**src/rtl/hamming_interleaver_stream_if.sv**
```systemverilog
// Handshake bundle for the codeword-in / interleaved-block-out stream.
// The flush signal exists only when INTERLEAVER_FLUSH_EN is defined.
interface hamming_interleaver_stream_if #(
   parameter int unsigned ROWS = 4,
   parameter int unsigned COLS = 15
);
   localparam int unsigned BW = ROWS * COLS;
   localparam int unsigned RW = (ROWS > 1) ? $clog2(ROWS) : 1;

   logic [COLS-1:0] cw_data;
   logic            cw_valid;
   logic            cw_ready;
   logic [BW-1:0]   blk_data;
   logic            blk_valid;
   logic            blk_ready;
   logic [RW-1:0]   row_idx;

`ifdef INTERLEAVER_FLUSH_EN
   logic            flush;

   modport master (
      output cw_data, cw_valid, blk_ready, flush,
      input  cw_ready, blk_data, blk_valid, row_idx
   );
   modport slave (
      input  cw_data, cw_valid, blk_ready, flush,
      output cw_ready, blk_data, blk_valid, row_idx
   );
`else
   modport master (
      output cw_data, cw_valid, blk_ready,
      input  cw_ready, blk_data, blk_valid, row_idx
   );
   modport slave (
      input  cw_data, cw_valid, blk_ready,
      output cw_ready, blk_data, blk_valid, row_idx
   );
`endif
endinterface

```
**src/rtl/hamming_interleaver_stream.sv**
```systemverilog
// Ping-pong block interleaver: ROWS codewords in, one column-major block of ROWS*COLS bits out.
// Optional partial-block flush enabled by defining INTERLEAVER_FLUSH_EN.
module hamming_interleaver_stream #(
   parameter int unsigned ROWS = 4,
   parameter int unsigned COLS = 15
) (
   input  logic                      clk,
   input  logic                      rst_n,
   hamming_interleaver_stream_if.slave bus
);
   localparam int unsigned BW = ROWS * COLS;
   localparam int unsigned RW = (ROWS > 1) ? $clog2(ROWS) : 1;
   localparam logic [RW-1:0] LAST_ROW = RW'(ROWS - 1);
   // Banks are stored already interleaved: row r occupies bits ROWS*c+r.
   localparam logic [BW-1:0] ROW0_MASK = {COLS{ROWS'(1)}};

   logic [BW-1:0] bank_q [2];
   logic [BW-1:0] bank_d [2];
   logic [1:0]    full_q, full_d;
   logic          wr_sel_q, wr_sel_d;
   logic          rd_sel_q, rd_sel_d;
   logic [RW-1:0] row_q, row_d;
   logic          cw_ready_q;
   logic          blk_valid_q;
   logic [BW-1:0] blk_data_q;

   logic [BW-1:0] spread_c;
   logic [BW-1:0] mask_c;
   logic [BW-1:0] base_c;
   logic          accept_c, drain_c, flush_c, close_c;

   // Each codeword bit c is replicated across its column; the row mask picks one slot.
   for (genvar c = 0; c < COLS; c++) begin : g_spread
      assign spread_c[ROWS*c +: ROWS] = {ROWS{bus.cw_data[c]}};
   end

   always_comb begin
      bank_d   = bank_q;
      full_d   = full_q;
      wr_sel_d = wr_sel_q;
      rd_sel_d = rd_sel_q;
      row_d    = row_q;
      mask_c   = ROW0_MASK << row_q;
      base_c   = (row_q == '0) ? '0 : bank_q[wr_sel_q];
      accept_c = bus.cw_valid && cw_ready_q;
      drain_c  = blk_valid_q && bus.blk_ready;
`ifdef INTERLEAVER_FLUSH_EN
      flush_c  = bus.flush && cw_ready_q && ((row_q != '0) || accept_c);
`else
      flush_c  = 1'b0;
`endif

      // First row clears the bank, so unwritten rows of a flushed block read as zero.
      if (accept_c) begin
         bank_d[wr_sel_q] = (base_c & ~mask_c) | (spread_c & mask_c);
         row_d            = row_q + RW'(1);
      end

      close_c = (accept_c && (row_q == LAST_ROW)) || flush_c;
      if (close_c) begin
         full_d[wr_sel_q] = 1'b1;
         wr_sel_d         = !wr_sel_q;
         row_d            = '0;
      end

      // Close and drain always hit different banks, so both may apply in one cycle.
      if (drain_c) begin
         full_d[rd_sel_q] = 1'b0;
         rd_sel_d         = !rd_sel_q;
      end
   end

   always_ff @(posedge clk or negedge rst_n) begin
      if (!rst_n) begin
         bank_q[0]   <= '0;
         bank_q[1]   <= '0;
         full_q      <= '0;
         wr_sel_q    <= 1'b0;
         rd_sel_q    <= 1'b0;
         row_q       <= '0;
         cw_ready_q  <= 1'b1;
         blk_valid_q <= 1'b0;
         blk_data_q  <= '0;
      end else begin
         bank_q      <= bank_d;
         full_q      <= full_d;
         wr_sel_q    <= wr_sel_d;
         rd_sel_q    <= rd_sel_d;
         row_q       <= row_d;
         cw_ready_q  <= !full_d[wr_sel_d];
         blk_valid_q <= full_d[rd_sel_d];
         blk_data_q  <= full_d[rd_sel_d] ? bank_d[rd_sel_d] : '0;
      end
   end

   assign bus.cw_ready  = cw_ready_q;
   assign bus.blk_valid = blk_valid_q;
   assign bus.blk_data  = blk_data_q;
   assign bus.row_idx   = row_q;

endmodule

```
**src/flat_wrapper.sv**
```systemverilog
// flat-port wrapper written by rule: the top's interface ports become plain ports
module hamming_interleaver_stream_flat 
#(
   parameter int unsigned ROWS = 4,
   parameter int unsigned COLS = 15
)
  (clk, rst_n, bus_cw_data, bus_cw_valid, bus_blk_ready, bus_cw_ready, bus_blk_data, bus_blk_valid, bus_row_idx);
  hamming_interleaver_stream_if #(.ROWS(ROWS), .COLS(COLS)) bus_i ();
  input  logic clk;
  input  logic rst_n;
  input wire logic [$bits(bus_i.cw_data)-1:0] bus_cw_data;
  input wire logic [$bits(bus_i.cw_valid)-1:0] bus_cw_valid;
  input wire logic [$bits(bus_i.blk_ready)-1:0] bus_blk_ready;
  output wire logic [$bits(bus_i.cw_ready)-1:0] bus_cw_ready;
  output wire logic [$bits(bus_i.blk_data)-1:0] bus_blk_data;
  output wire logic [$bits(bus_i.blk_valid)-1:0] bus_blk_valid;
  output wire logic [$bits(bus_i.row_idx)-1:0] bus_row_idx;
  assign bus_i.cw_data = bus_cw_data;
  assign bus_i.cw_valid = bus_cw_valid;
  assign bus_i.blk_ready = bus_blk_ready;
  assign bus_cw_ready = bus_i.cw_ready;
  assign bus_blk_data = bus_i.blk_data;
  assign bus_blk_valid = bus_i.blk_valid;
  assign bus_row_idx = bus_i.row_idx;
  hamming_interleaver_stream #(.ROWS(ROWS), .COLS(COLS)) u_core (.clk(clk), .rst_n(rst_n), .bus(bus_i));
endmodule
```
**config.mk**
```make
export PLATFORM = asap7
export DESIGN_NAME = hamming_interleaver_stream_flat
export DESIGN_NICKNAME = d
export VERILOG_FILES = /design/src/rtl/hamming_interleaver_stream_if.sv /design/src/rtl/hamming_interleaver_stream.sv /design/src/flat_wrapper.sv
export SDC_FILE = /design/constraint.sdc
export NUM_CORES = 1
export LEC_CHECK = 0
export BUFFER_PORTS_ARGS = -buffer_cell BUFx2_ASAP7_75t_R
export CORE_AREA = 1 1 18 18.2
export CORNER = BC
export CTS_CLUSTER_SIZE = 28
export DETAILED_ROUTE_END_ITERATION = 8
export DIE_AREA = 0 0 19 19.2
export HOLD_SLACK_MARGIN = 3.0
export PLACE_DENSITY = 0.7
export SETUP_SLACK_MARGIN = 40.0
export SYNTH_ARGS = -nofsm -noshare
export SYNTH_HDL_FRONTEND = slang
export SYNTH_SLANG_ARGS = --single-unit
export TNS_END_PERCENT = 10
```
**constraint.sdc**
```tcl
# times in ps, capacitances in fF
create_clock -name clk -period 210 [get_ports clk]
set_input_delay 42 -clock clk [delete_from_list [all_inputs] [get_ports clk]]
set_output_delay 42 -clock clk [all_outputs]
set_load 1 [all_outputs]
```
* Word-level counts from Yosys, hierarchy flattened *
Index checks and enable logic that the tools add are counted.

storage, ports and cells
  output and inout bits = 64
  input port bits = 19
  flip-flop bits (word level) = 188

operators by class
  $lt $le $gt $ge = 9
  bitwise operators = 9
  add/subtract/negate cells = 1
  shifts and indexed selects = 1
  mux-type cells = 26
  reduce and logical (&&, ||, !) cells = 11
  eq/ne operators = 1

operators with widths
  cell                     number
  $mux W60                 9
  $and A60 B60 Y60         2
  $bwmux W120              1
  $mux W120                1
  $demux W60 S1            1
  $not A60 Y60             1
  $or A60 B60 Y60          1
  $shl A57 B2 Y60 const A  1
  $lt A1 B2 Y1 const B     4
  $mux W1                  8
  $mux W2                  4
  $logic_and A1 B1 Y1      6
  $ge A2 B2 Y1 const B     2
  $not A1 Y2               2
  $logic_not A1 Y1         3
  $add A2 B1 Y2 const B    1
  $and A2 B2 Y2            1
  $demux W1 S1             2
  $eq A2 B2 Y1 const B     1
  $ge A1 B1 Y1 const B     2
  $logic_not A2 Y1         1
  $lt A2 B1 Y1 const B     1
  $not A2 Y2               1
  $or A2 B2 Y2             1
  $reduce_bool A2 Y1       1

* Longest topological paths before layout *
Gate-level depths: netlist of run 1.

  word-level depth = 13
  mapped depth = 7

* Worst setup path after synthesis of run 1 *
OpenSTA, ideal clock, no wires.

  path kind = register to register
  from = register u_core.cw_ready_q (netlist: u_core.bus.cw_ready)
  to = register u_core.blk_data_q[10] (netlist: u_core.bus.blk_data[10])
  path buffers = 3
  setup slack = 9.6 ps
  required time = 195.3 ps
  cell stages (with the launch flop) = 8
  arrival time = 185.8 ps
  library setup time = 14.7 ps
  cells stage by stage = DFFASRHQNx1 -> INVx1 -> BUFx3 -> AND4x1 -> OA211x2 -> BUFx3 -> BUFx2 -> OA22x2

between the ends
  cells in the longest elaborated chain, start to end = 8
  elaborated cells on any way between the ends = 12
  those cells by class = 9 x mux; 1 x bitwise; 2 x reduce/logical

ends and longest elaborated chain
  what                                        RTL line                          source
  start, declared                             hamming_interleaver_stream.sv:23  logic cw_ready_q;
  start signal, assigned                      hamming_interleaver_stream.sv:90  cw_ready_q <= !full_d[wr_sel_d];
  $logic_and A1 B1 Y1 *                       hamming_interleaver_stream.sv:45  accept_c = bus.cw_valid && cw_ready_q;
  $logic_and A1 B1 Y1                         hamming_interleaver_stream.sv:59  close_c = (accept_c && (row_q == LAST_ROW)) || flush_c;
  $mux W2                                     hamming_interleaver_stream.sv:60  if (close_c) begin
  $and A2 B2 Y2 (no source line)              -
  $mux W2                                     hamming_interleaver_stream.sv:67  if (drain_c) begin
  $mux W1 (not written as such) (2 in a row)  hamming_interleaver_stream.sv:92  blk_data_q <= full_d[rd_sel_d] ? bank_d[rd_sel_d] : '0;
  $mux W60 *                                  hamming_interleaver_stream.sv:92
  end signal, assigned                        hamming_interleaver_stream.sv:92
  end, declared                               hamming_interleaver_stream.sv:25  logic [BW-1:0] blk_data_q;

Every way passes the cells marked *; elsewhere a longest branch is shown, timed or not. The select of a mux whose other input is x is not followed.
A chain may end at the register's enable or synchronous reset.

* Worst setup path after layout of run 1 *
  from = register u_core.row_q[0] (netlist: u_core.bus.row_idx[0])
  to = register u_core.blk_data_q[58] (netlist: u_core.bus.blk_data[58])

between the ends
  cells in the longest elaborated chain, start to end = 10
  elaborated cells on any way between the ends = 20
  those cells by class = 1 x eq/ne; 1 x shift; 11 x mux; 5 x bitwise; 2 x reduce/logical

ends and longest elaborated chain
  what                                                 RTL line                                                            source
  start, declared                                      hamming_interleaver_stream.sv:22                                    logic [RW-1:0] row_q, row_d;
  start signal, assigned                               hamming_interleaver_stream.sv:89                                    row_q <= row_d;
  $shl A57 B2 Y60 or $logic_not A2 Y1 (tied branches)  hamming_interleaver_stream.sv:43, hamming_interleaver_stream.sv:44
  $not A60 Y60 or $mux W60 (tied branches)             hamming_interleaver_stream.sv:55, hamming_interleaver_stream.sv:44
  $and A60 B60 Y60                                     hamming_interleaver_stream.sv:55                                    bank_d[wr_sel_q] = (base_c & ~mask_c) | (spread_c & mask_c);
  $or A60 B60 Y60                                      hamming_interleaver_stream.sv:55
  $bwmux W120                                          hamming_interleaver_stream.sv:55
  $mux W120                                            hamming_interleaver_stream.sv:54                                    if (accept_c) begin
  $mux W60 (not written as such) (3 in a row)          hamming_interleaver_stream.sv:92
  $mux W60 *                                           hamming_interleaver_stream.sv:92

Marked as above.

==> results by group, run 1 <==
Status
  – Run status: completed

Place
  – Number of input and output port buffers inserted: roughly 80
  – Sum of net half-perimeters after detailed placement: between 2 and 2.5 mm
  – Placer's final routability congestion estimate: approximately 0.56

Critical path
  – Arrival @ worst endpoint: about 260 ps
  – Worst Path Required: 259 ps
  – Max incr delay on CP: approximately 47 ps
  – Launching element type of the critical path: register
  – Kind of critical path: register to register
  – Endpoint class of the critical path: register
  – Reg-to-Reg Start: u_core.bus.row_idx[0]$_DFFE_PN0P_
  – Crit path max-delay cell type: DFFASRHQNx1_ASAP7_75t_R
  – Crit path max-delay family: buffers and inverters
  – Startpoint of the worst setup timing path: u_core.bus.row_idx[0]$_DFFE_PN0P_
  – Maximum fanout encountered on the critical timing path: 13
  – List of cells traversed by the critical path: BUFx3 > BUFx6f > NOR2x2 > AND4x1 > OA211x2 > BUFx4f > OA22x2
  – Crit path buf inv count: 3

Finish
  – Area growth syn-to-layout: 22.26%
  – Multi-input gate area in the final layout: 59.89 um^2
  – Storage cell area: between 70 and 80 um^2
  – ANT cells: 0
  – Fillers: around 1500
  – Proportion of layout cells with a drive suffix above 1: 0.3725
  – Fin nets: approximately 1300

Synth
  – Area share of the leading cell type in the synthesized netlist: 0.5003
  – Register bit total from synthesis: between 150 and 200
  – Cell taking the most area after synthesis: DFFASRHQNx1_ASAP7_75t_R
  – Sequential share of the synthesized area: 0.5003
  – Number of distinct library cells after synthesis: 32
  – Proportion of synthesized flip-flops having asynchronous set or reset: 1.000
  – Yosys warnings: 1
  – Prevailing post-synth register cell: DFFASRHQNx1_ASAP7_75t_R
  – Gate count after technology mapping: 949
  – Synth Cell Area: 142.5 um^2
  – Top cells by area in the synthesized netlist: DFFASRHQNx1_ASAP7_75t_R 50%, OA211x2_ASAP7_75t_R 7.1%, OA21x2_ASAP7_75t_R 4.4%
  – Average cell area after synthesis: 0.1501 um^2

Routing
  – Router iterations before antenna repair: 4
  – Drt first-iter violations: 280
  – Vias: about 10000
  – Detail-routed via count per cell: ~7.5
  – Routed wire per std cell: 2.292 um
  – Number of nets with antenna violations after routing: 0
  – Total DRC errors in the routed layout: 0
  – Wirelength, routed: 3.174 mm

Global routing
  – Pin count of the biggest net entering global routing: 54
  – Grt total ovfl: 0
  – Global-route usage over all layers: 0.1065
  – Number of global-route vias before repair: between 9000 and 10000
  – Wire length of the first global-routing pass: ~4.9 mm

STA
  – Post-route fraction of the period consumed by the critical path: 0.9925
  – Least-Margin Pin Slew: around 80 ps
  – Relative slew slack: 0.7496
  – Summed negative setup slack over all endpoints: 0 ps
  – Unrepaired setup endpoints after global routing: true
  – Final Hold Violating Endpoints: 0
  – Slew Limit Fails: 0
  – Setup Skew: between 5 and 6 ps
  – Final setup fails: 0
  – Final critical-path required period: roughly 210 ps
  – Min Hold Slack: between 9 and 10 ps
  – Maximum achievable frequency: between 4000 and 5000 MHz

Floorplan
  – Num rows: 63
  – Core Region: a little under 300 um^2
  – Area enclosed by the die boundary: between 300 and 400 um^2
  – Chip Height: between 15 and 20 um
  – Effective utilization at floorplan: 0.4939
  – Number of placed I/O pins: 83
  – Die boundary width: roughly 19 um

Power
  – Pleak: roughly 90 nW
  – Worst-case vdd ir drop: roughly 15 mV
  – Total power after layout: ~8 mW
  – Power density normalized to cell area: about 47000 mW/mm^2

Clocking
  – Clock-pin slew reported for the worst setup and hold paths after clock tree synthesis: 18 ps
  – Cts bufs inserted: 17
  – Clk sinks: 188
  – Insertion delay of the later-clocked pin in the worst-skew pair: 66 ps
  – CTS H-Tree Depth: 4
  – Clock tree buffer depth: 2
  – Clock root cell: BUFx4_ASAP7_75t_R
  – CTS tree: done

Hold path
  – Start point of the worst min-delay path: bus_cw_data[5]
  – Type of the most critical hold path: primary input to register

Flow run
  – Number of max-capacitance violations reported: 0
metal layers:
layer | wire length, um | up-vias | global-route usage
M1 | - | 3675 | -
M2 | 1164 | 5924 | 0.2572
M3 | 1596 | 748 | 0.2185
M4 | 350 | 68 | 0.02466
M5 | 62 | 0 | 0.02122
M6 | 0 | 0 | 0
M7 | 0 | - | 0
Yosys cell counts (all sizes together), types with 4 or more instances:
cell and number:
OA22 28, OA21 61, AND4 5, XNOR2 4
AND3 47, NAND2 47, AO22 30, INV 144
AOI211 28, DFFASRHQN 188, OR3 65, AND2 34
AO32 17, NOR2 32, OA211 87, BUF 78
AOI21 47
worst paths after layout:
| check | to | slack [ps] | cells past startpoint |
|---|---|---|---|
| max in group asynchronous | u_core.bank_q[52]$_DFF_PN0_ | 130 | 4 |
| worst max register to register | u_core.bus.blk_data[58]$_DFF_PN0_ | 2 | 7 |
| min in group asynchronous | u_core.bank_q[73]$_DFF_PN0_ | 12 | 3 |
| worst min-delay path | u_core.bank_q[80]$_DFF_PN0_ | 9 | 3 |
| worst max-delay path | u_core.bus.blk_data[58]$_DFF_PN0_ | 2 | 7 |
| worst min register to register | u_core.bank_q[97]$_DFF_PN0_ | 37 | 1 |
cells in the final DEF (no fill, tap or decap), types with 28 or more instances in the layout:
master                   synthesis  routed
OA211x2_ASAP7_75t_R             87      87
BUFx6f_ASAP7_75t_R               2      41
NAND2x1_ASAP7_75t_R             46      35
AND2x2_ASAP7_75t_R              34      33
OA21x2_ASAP7_75t_R              61      61
AO22x2_ASAP7_75t_R              20      30
OR3x1_ASAP7_75t_R               64      63
INVx1_ASAP7_75t_R              141     139
AOI21x1_ASAP7_75t_R             47      47
AND3x1_ASAP7_75t_R              47      46
TIEHIx1_ASAP7_75t_R              1     188
DFFASRHQNx1_ASAP7_75t_R        188     188
AOI211x1_ASAP7_75t_R            28      28
BUFx3_ASAP7_75t_R               12      95
OA22x2_ASAP7_75t_R              28      28
NOR2x1_ASAP7_75t_R              30      30
stage by stage:
stage | instances | worst slack [ps] | cell area [um^2] | utilization
2_1_floorplan | 1136 | 13.19 | 150.9 | -
3_3_place_gp | 1334 | 1.371 | 162.3 | 0.5628
3_5_place_dp | 1334 | -0.7416 | 162.3 | 0.5628
4_1_cts | 1382 | 2.693 | 171.2 | 0.5936
5_1_grt | 1385 | -4.129 | 174.2 | 0.6039
6_report | 1385 | 1.569 | 174.2 | 0.6039
worst min-delay path, stage by stage:
cell                delay (ps)
BUFx2_ASAP7_75t_R           16
AND3x1_ASAP7_75t_R          15
AO22x2_ASAP7_75t_R          15
cells by family (layout without fill, tap and decap cells):
| kind of cell | Yosys count | in the layout | share of synthesized area |
|---|---|---|---|
| AOI/OAI and AO/OA | 301 | 301 | 0.2625 |
| xor gates and xnor gates | 4 | 5 | 0.004503 |
| buffers and inverters | 222 | 344 | 0.08679 |
| DFF | 188 | 188 | 0.5003 |
| other | 1 | 188 | 0.0003070 |
| and+or+nand+nor | 233 | 233 | 0.1456 |
state kept, by name, summed over array words and instances (netlist names):
signal,cells
u_core.bank_q,120
u_core.bus.blk_data,60
u_core.bus.row_idx,2
u_core.full_q,2
u_core.bus.blk_valid,1
u_core.bus.cw_ready,1
u_core.rd_sel_q,1
u_core.wr_sel_q,1
report_power, final:
part           internal, mW  switching [mW]
clock network         0.515           0.597
registers              2.24           0.348
logic                  2.26            2.21
total                  5.01            3.16
what timing repair did:
item                                    4_1_cts  5_1_grt
gates resized for setup                      22      113
setup buffers                                10        1
hold buffers                                  3        0
pin swaps                                     5      105
gates cloned                                  3        2
endpoints found under the setup margin      210      246
hold endpoints to repair                     30        0
cell type report:
type / count / area share
clock buffer: 17 / 0.01934
inverter: 144 / 0.03683
timing repair buffer: 168 / 0.1034
sequential: 188 / 0.4092
tap: 126 / 0.02109
tie: 188 / 0.04721
multi-input combinational: 539 / 0.3439
clock inverter: 15 / 0.01909
Power figures use the tool's default switching activity.
==> inputs of run 2 (changes only) <==
--- a/config.mk
+++ b/config.mk
@@ -6,11 +6,11 @@
 export NUM_CORES = 1
 export LEC_CHECK = 0
 export BUFFER_PORTS_ARGS = -buffer_cell BUFx2_ASAP7_75t_R
-export CORE_AREA = 1 1 18 18.2
+export CORE_AREA = 1 1 20 16.4
 export CORNER = BC
 export CTS_CLUSTER_SIZE = 28
 export DETAILED_ROUTE_END_ITERATION = 8
-export DIE_AREA = 0 0 19 19.2
+export DIE_AREA = 0 0 21 17.4
 export HOLD_SLACK_MARGIN = 3.0
 export PLACE_DENSITY = 0.7
 export SETUP_SLACK_MARGIN = 40.0
==> run 2 against run 1 <==
Worst hold slack gained 1.9 ps. Critical path type unchanged. First-iteration DRC count grew 12%. Largest cell class unchanged. Sequential share of layout area grew 0.21 points. Clock skew grew 0.060 ps. Count of clock-buffer cells in the layout grew 3. Total power grew 1.9%. Global-route usage grew 0.67 points. Flip-flop and latch count is the same.
==> results by group, run 2 (synthesis gave the netlist of run 1 again) <==
Floorplan
  – Core Region: between 200 and 300 um^2
  – Number of placed I/O pins: 83
  – Die boundary width: 21 um
  – Area enclosed by the die boundary: 365.4 um^2
  – Effective utilization at floorplan: 0.4971
  – Num rows: 56
  – Chip Height: approximately 17 um

Clocking
  – Cts bufs inserted: 17
  – Insertion delay of the later-clocked pin in the worst-skew pair: 66 ps
  – Clock tree buffer depth: 2
  – Clock root cell: BUFx4_ASAP7_75t_R
  – CTS tree: done
  – Clk sinks: 188
  – CTS H-Tree Depth: 4
  – Clock-pin slew reported for the worst setup and hold paths after clock tree synthesis: around 14 ps

Critical path
  – Critical Path Most Common Cell: BUFx6f_ASAP7_75t_R
  – Number of cells on the worst reg-to-reg path: 6
  – Max incr delay on CP: roughly 46 ps
  – Maximum fanout encountered on the critical timing path: 23
  – Reg-to-reg endpoint: u_core.bus.blk_data[37]$_DFF_PN0_
  – Arrival @ worst endpoint: ~260 ps
  – List of cells traversed by the critical path: BUFx6f > BUFx12f > OR5x1 > AOI22x1 > BUFx6f > AO32x1
  – Kind of critical path: register to register
  – Crit path max-delay cell type: DFFASRHQNx1_ASAP7_75t_R
  – Reg-to-Reg Start: u_core.bus.row_idx[0]$_DFFE_PN0P_
  – Launching element type of the critical path: register
  – Endpoint class of the critical path: register
  – Register-to-register path setup slack: approximately 2.8 ps
  – Worst Path Required: about 260 ps

STA
  – Final critical-path required period: roughly 210 ps
  – Setup Skew: slightly above 5 ps
  – Unrepaired setup endpoints after global routing: true
  – Final setup fails: 0
  – Relative slew slack: 0.7971
  – Min Hold Slack: around 11 ps
  – Maximum achievable frequency: between 4000 and 5000 MHz
  – Final Hold Violating Endpoints: 0
  – Worst Slack Setup Final: between 2 and 3 ps
  – Slew Limit Fails: 0
  – Post-route fraction of the period consumed by the critical path: 0.9864
  – Least-Margin Pin Slew: 64.92 ps

Power
  – Fraction of power consumed by the clock network: 0.131
  – Logic pwr share: 0.558
  – Sequential Power Share: 0.311
  – Switching share of power: 0.3814
  – Power density normalized to cell area: just under 50000 mW/mm^2
  – Total power after layout: approximately 8.3 mW
  – Worst-case vdd ir drop: between 10 and 15 mV
  – Internal power: slightly above 5 mW
  – Net switching power: 3.175 mW
  – Pleak: between 80 and 90 nW

Status
  – Run status: completed

Finish
  – Max reg flops: 120
  – Reg with most FFs: u_core.bank_q
  – Proportion of layout cells with a drive suffix above 1: 0.3825
  – Fin nets: 1266
  – Core occupancy in the finished layout: 0.6047
  – ANT cells: 0
  – Area growth syn-to-layout: 21.64%
  – Most frequent cells in the layout: 188 x DFFASRHQNx1_ASAP7_75t_R, 188 x TIEHIx1_ASAP7_75t_R, 139 x INVx1_ASAP7_75t_R
  – Fillers: approximately 1500
  – Final Instance Count excl. Fillers: 1372

Routing
  – Vias: approximately 11000
  – Wirelength, routed: 3.358 mm
  – Drt first-iter violations: between 300 and 400
  – Routed wire per std cell: approximately 2.4 um
  – Total DRC errors in the routed layout: 0
  – Number of nets with antenna violations after routing: 0
  – Detail-routed via count per cell: 7.706
  – Router iterations before antenna repair: 4

Place
  – Post-placement setup slack: -2.330 ps
  – Post-Place Cells: approximately 1300
  – Placer's final routability congestion estimate: between 0.5 and 0.6
  – Number of input and output port buffers inserted: 82
  – Sum of net half-perimeters after detailed placement: between 2 and 2.5 mm

Global routing
  – Number of global-route vias before repair: roughly 9400
  – Pin count of the biggest net entering global routing: 37
  – Grt total ovfl: 0
  – Wire length of the first global-routing pass: about 5.2 mm
  – Global-route usage over all layers: 0.1132

Hold path
  – Type of the most critical hold path: primary input to async pin

Flow run
  – Number of max-capacitance violations reported: 0
==> run 2: how the worst max path moves through the flow <==
stage,to,from,slack [ps]
finish,u_core.bus.blk_data[37]$_DFF_PN0_,u_core.bus.row_idx[0]$_DFFE_PN0P_,3
global route,u_core.bus.blk_data[7]$_DFF_PN0_,u_core.bus.row_idx[0]$_DFFE_PN0P_,-1
CTS,bus_row_idx[0],u_core.bus.row_idx[0]$_DFFE_PN0P_,5
detailed placement,u_core.bus.blk_data[52]$_DFF_PN0_,u_core.bus.row_idx[1]$_DFFE_PN0P_,-2
global placement,u_core.bus.blk_data[52]$_DFF_PN0_,u_core.bus.row_idx[1]$_DFFE_PN0P_,1
floorplan,u_core.bus.blk_data[11]$_DFF_PN0_,u_core.wr_sel_q$_DFF_PN0_,13
==> run 2: metal layers <==
layer  track usage  wire, um  up-vias
M7               0         0        -
M6               0         0        0
M5         0.02136        71        0
M4         0.03644       411       89
M3          0.2213      1658      796
M2          0.2794      1216     6008
M1               -         -     3679
==> run 2: power by group through the flow <==
| stage | clock, mW | combinational, mW | sequential, mW |
|---|---|---|---|
| 2_1_floorplan | 0 | 3.41 | 2.56 |
| 3_3_place_gp | 0 | 4.10 | 2.60 |
| 3_5_place_dp | 0 | 4.12 | 2.61 |
| 4_1_cts | 1.09 | 4.39 | 2.58 |
| 5_1_grt | 1.14 | 4.82 | 2.62 |
| 6_report | 1.09 | 4.65 | 2.59 |
==> run 2: through the flow <==
stage                     setup TNS (ps)  cell area, um^2
after floorplan                        0            150.9
after global placement                 0            160.9
after detailed placement          -4.354            160.9
after CTS                              0            169.5
after global routing              -6.669            173.3
final                                  0            173.3
==> run 2: area by class of cell <==
type,instances,area (um^2),share of cell area
Clock inverter,12,1.035,0.005974
Sequential cell,188,71.27,0.4113
Timing Repair Buffer,169,18.37,0.1060
Tap cell,112,3.266,0.01885
Inverter,144,6.459,0.03727
Clock buffer,20,3.893,0.02247
Multi-Input combinational cell,539,60.77,0.3507
Tie cell,188,8.223,0.04745
==> run 2: what timing repair did <==
action,CTS,global route
endpoints found under the setup margin,201,245
setup buffers,19,0
resized for setup,32,123
gates cloned,5,0
pin swaps,8,143
endpoints found under the hold margin,27,0
hold buffers,3,0
==> run 2: worst max-delay path: cells and delay by family, from the launching register on <==
kind,cells,cell delay [ps]
and+or+nand+nor,1,35
DFF,1,46
buffers and inverters,3,58
AOI/OAI and AO/OA,2,48
==> inputs of run 3 (changes only) <==
--- a/config.mk
+++ b/config.mk
@@ -8,12 +8,13 @@
 export BUFFER_PORTS_ARGS = -buffer_cell BUFx2_ASAP7_75t_R
 export CORE_AREA = 1 1 20 16.4
 export CORNER = BC
+export CTS_CLUSTER_DIAMETER = 15
 export CTS_CLUSTER_SIZE = 28
 export DETAILED_ROUTE_END_ITERATION = 8
 export DIE_AREA = 0 0 21 17.4
 export HOLD_SLACK_MARGIN = 3.0
 export PLACE_DENSITY = 0.7
-export SETUP_SLACK_MARGIN = 40.0
+export SETUP_SLACK_MARGIN = 5.0
 export SYNTH_ARGS = -nofsm -noshare
 export SYNTH_HDL_FRONTEND = slang
 export SYNTH_SLANG_ARGS = --single-unit
==> run 3 against run 2 <==
The flow now finishes with violations (negative setup slack). Fmax shrank 3.2%. First-iteration DRC count grew 0.96%. Die area is the same.
==> results by group, run 3 (synthesis gave the netlist of run 1 again) <==
Finish
  – Fin nets: between 1000 and 1500
  – Final Instance Count excl. Fillers: between 1000 and 1500
  – Proportion of layout cells with a drive suffix above 1: 0.3527
  – Final standard cell area without fillers: 170.1 um^2
  – Most frequent cells in the layout: 188 x DFFASRHQNx1_ASAP7_75t_R, 188 x TIEHIx1_ASAP7_75t_R, 140 x INVx1_ASAP7_75t_R
  – Max reg flops: between 100 and 150
  – Reg with most FFs: u_core.bank_q
  – Area growth syn-to-layout: 19.41%
  – Core occupancy in the finished layout: 0.5936
  – ANT cells: 0
  – Fillers: between 1000 and 1500

Floorplan
  – Die boundary width: approximately 21 um
  – Core Region: between 200 and 300 um^2
  – Area enclosed by the die boundary: around 370 um^2
  – Num rows: 56
  – Number of placed I/O pins: 83
  – Effective utilization at floorplan: 0.4971
  – Chip Height: roughly 17 um

Routing
  – Router iterations before antenna repair: 4
  – M2 Wirelength: between 1 and 1.5 mm
  – Vias: ~11000
  – Number of nets with antenna violations after routing: 0
  – Detail-routed via count per cell: ~7.7
  – M3 layer wire length in the routed design: around 1.6 mm
  – M4 Routed Length: about 440 um
  – Routed wire per std cell: 2.413 um
  – Total DRC errors in the routed layout: 0
  – Drt first-iter violations: 316
  – Wirelength, routed: approximately 3.3 mm

Status
  – Violated checks: negative setup slack
  – Run status: finished with violations

STA
  – Worst Slack Setup Final: -3.917 ps
  – Summed negative setup slack over all endpoints: -38.98 ps
  – Relative slew slack: 0.7310
  – Unrepaired setup endpoints after global routing: true
  – Slew Limit Fails: 0
  – Final critical-path required period: about 210 ps
  – Least-Margin Pin Slew: 86.08 ps
  – Final setup fails: 19
  – Setup Skew: 4.011 ps
  – Post-route fraction of the period consumed by the critical path: 1.019
  – Final Hold Violating Endpoints: 0
  – Maximum achievable frequency: ~4700 MHz

Critical path
  – Maximum fanout encountered on the critical timing path: 8
  – Critical Path Most Common Cell: BUFx3_ASAP7_75t_R
  – Max incr delay on CP: ~43 ps
  – List of cells traversed by the critical path: BUFx3 > BUFx6f > OR5x1 > AOI22x1 > BUFx3 > BUFx3 > AO32x1
  – Crit path max-delay cell type: DFFASRHQNx1_ASAP7_75t_R
  – Worst Path Required: around 260 ps
  – Launching element type of the critical path: register
  – Crit path buf inv count: 4
  – Startpoint of the worst setup timing path: u_core.bus.row_idx[1]$_DFFE_PN0P_
  – Crit path max-delay family: buffers and inverters
  – Register-to-register path setup slack: -4 ps
  – Arrival @ worst endpoint: 263 ps
  – Reg-to-reg endpoint: u_core.bus.blk_data[20]$_DFF_PN0_
  – Kind of critical path: register to register
  – Reg-to-Reg Start: u_core.bus.row_idx[1]$_DFFE_PN0P_
  – Number of cells on the worst reg-to-reg path: 7
  – Endpoint class of the critical path: register

Place
  – Post-Place Cells: between 1000 and 1500
  – Number of input and output port buffers inserted: 82
  – Sum of net half-perimeters after detailed placement: 2.126 mm
  – Area after DPL: 161.2 um^2
  – Placer's final routability congestion estimate: ~0.57

Clocking
  – Clock root cell: BUFx4_ASAP7_75t_R
  – CTS H-Tree Depth: 4
  – Clock tree buffer depth: 2
  – Clk sinks: between 150 and 200
  – Cts bufs inserted: 17
  – Clock-pin slew reported for the worst setup and hold paths after clock tree synthesis: 16 ps
  – Insertion delay of the later-clocked pin in the worst-skew pair: ~64 ps
  – CTS tree: done

Global routing
  – Pin count of the biggest net entering global routing: around 50
  – Number of global-route vias before repair: just over 9000
  – Grt total ovfl: 0
  – Global-route usage over all layers: 0.1089
  – Wire length of the first global-routing pass: 5.002 mm

Power
  – Worst-case vdd ir drop: approximately 15 mV
  – Pleak: 82.29 nW
  – Power density normalized to cell area: 47380 mW/mm^2

Hold path
  – Type of the most critical hold path: primary input to async pin

Flow run
  – Number of max-capacitance violations reported: 0
## run 3: cell count changes in the layout (fill, tap and decap cells not counted), sizes merged
cell,previous run,this run
CKINVDC,0,5
BUF,189,185
INV,156,152
NAND2,48,47
## run 3: layout make-up
class,count,area [um^2],share of cell area
Sequential cell,188,71.27,0.4189
Multi-Input combinational cell,538,58.82,0.3457
Timing Repair Buffer,166,15.83,0.09308
Tie cell,188,8.223,0.04834
Inverter,144,6.386,0.03754
Clock buffer,19,3.835,0.02254
Tap cell,112,3.266,0.01920
Clock inverter,13,2.493,0.01466
## run 3: layer usage
layer,share of wire,track usage
M7,0,0
M3,0.48,0.2150
M5,0.015,0.01778
M2,0.37,0.2759
M6,0,0
M4,0.13,0.02773
## run 3: through the flow
stage	setup slack, ps	power, mW	hold slack, ps
2_1_floorplan	9.593	5.947	16.21
3_3_place_gp	7.165	6.692	36.76
3_5_place_dp	5.990	6.730	37.08
4_1_cts	1.903	7.897	7.949
5_1_grt	-9.202	8.315	6.039
6_report	-3.917	8.061	9.670
## run 3: worst reg2reg max path: cells and delay by family (launching register included)
family	cells	stage delay [ps]
buffers and inverters	4	76
AO/OA/AOI/OAI	2	45
AND/OR/NAND/NOR	1	35
flip-flops	1	43
## run 3: power by group
group	internal (mW)	total [mW]	switching [mW]
combinational	2.15	4.33	2.18
sequential	2.24	2.58	0.342
clock	0.567	1.15	0.583
## run 3: worst max-delay path by stage
stage | endpoint | slack, ps | cells past startpoint
3_5_place_dp | u_core.bus.blk_data[55]$_DFF_PN0_ | 6 | 7
6_report | u_core.bus.blk_data[20]$_DFF_PN0_ | -4 | 7
3_3_place_gp | u_core.bus.blk_data[25]$_DFF_PN0_ | 7 | 7
4_1_cts | u_core.bus.blk_data[30]$_DFF_PN0_ | 2 | 6
5_1_grt | u_core.bus.blk_data[16]$_DFF_PN0_ | -9 | 7
2_1_floorplan | u_core.bus.blk_data[10]$_DFF_PN0_ | 10 | 7
## run 3: repair_timing
| item | CTS | global route |
|---|---|---|
| gates resized for setup | 4 | 32 |
| setup buffers | 3 | 9 |
| pin swaps | 0 | 25 |
| endpoints found under the setup margin | 19 | 65 |
| cloned | 0 | 6 |
| hold buffers | 2 | 0 |
| hold endpoints to repair | 18 | 0 |
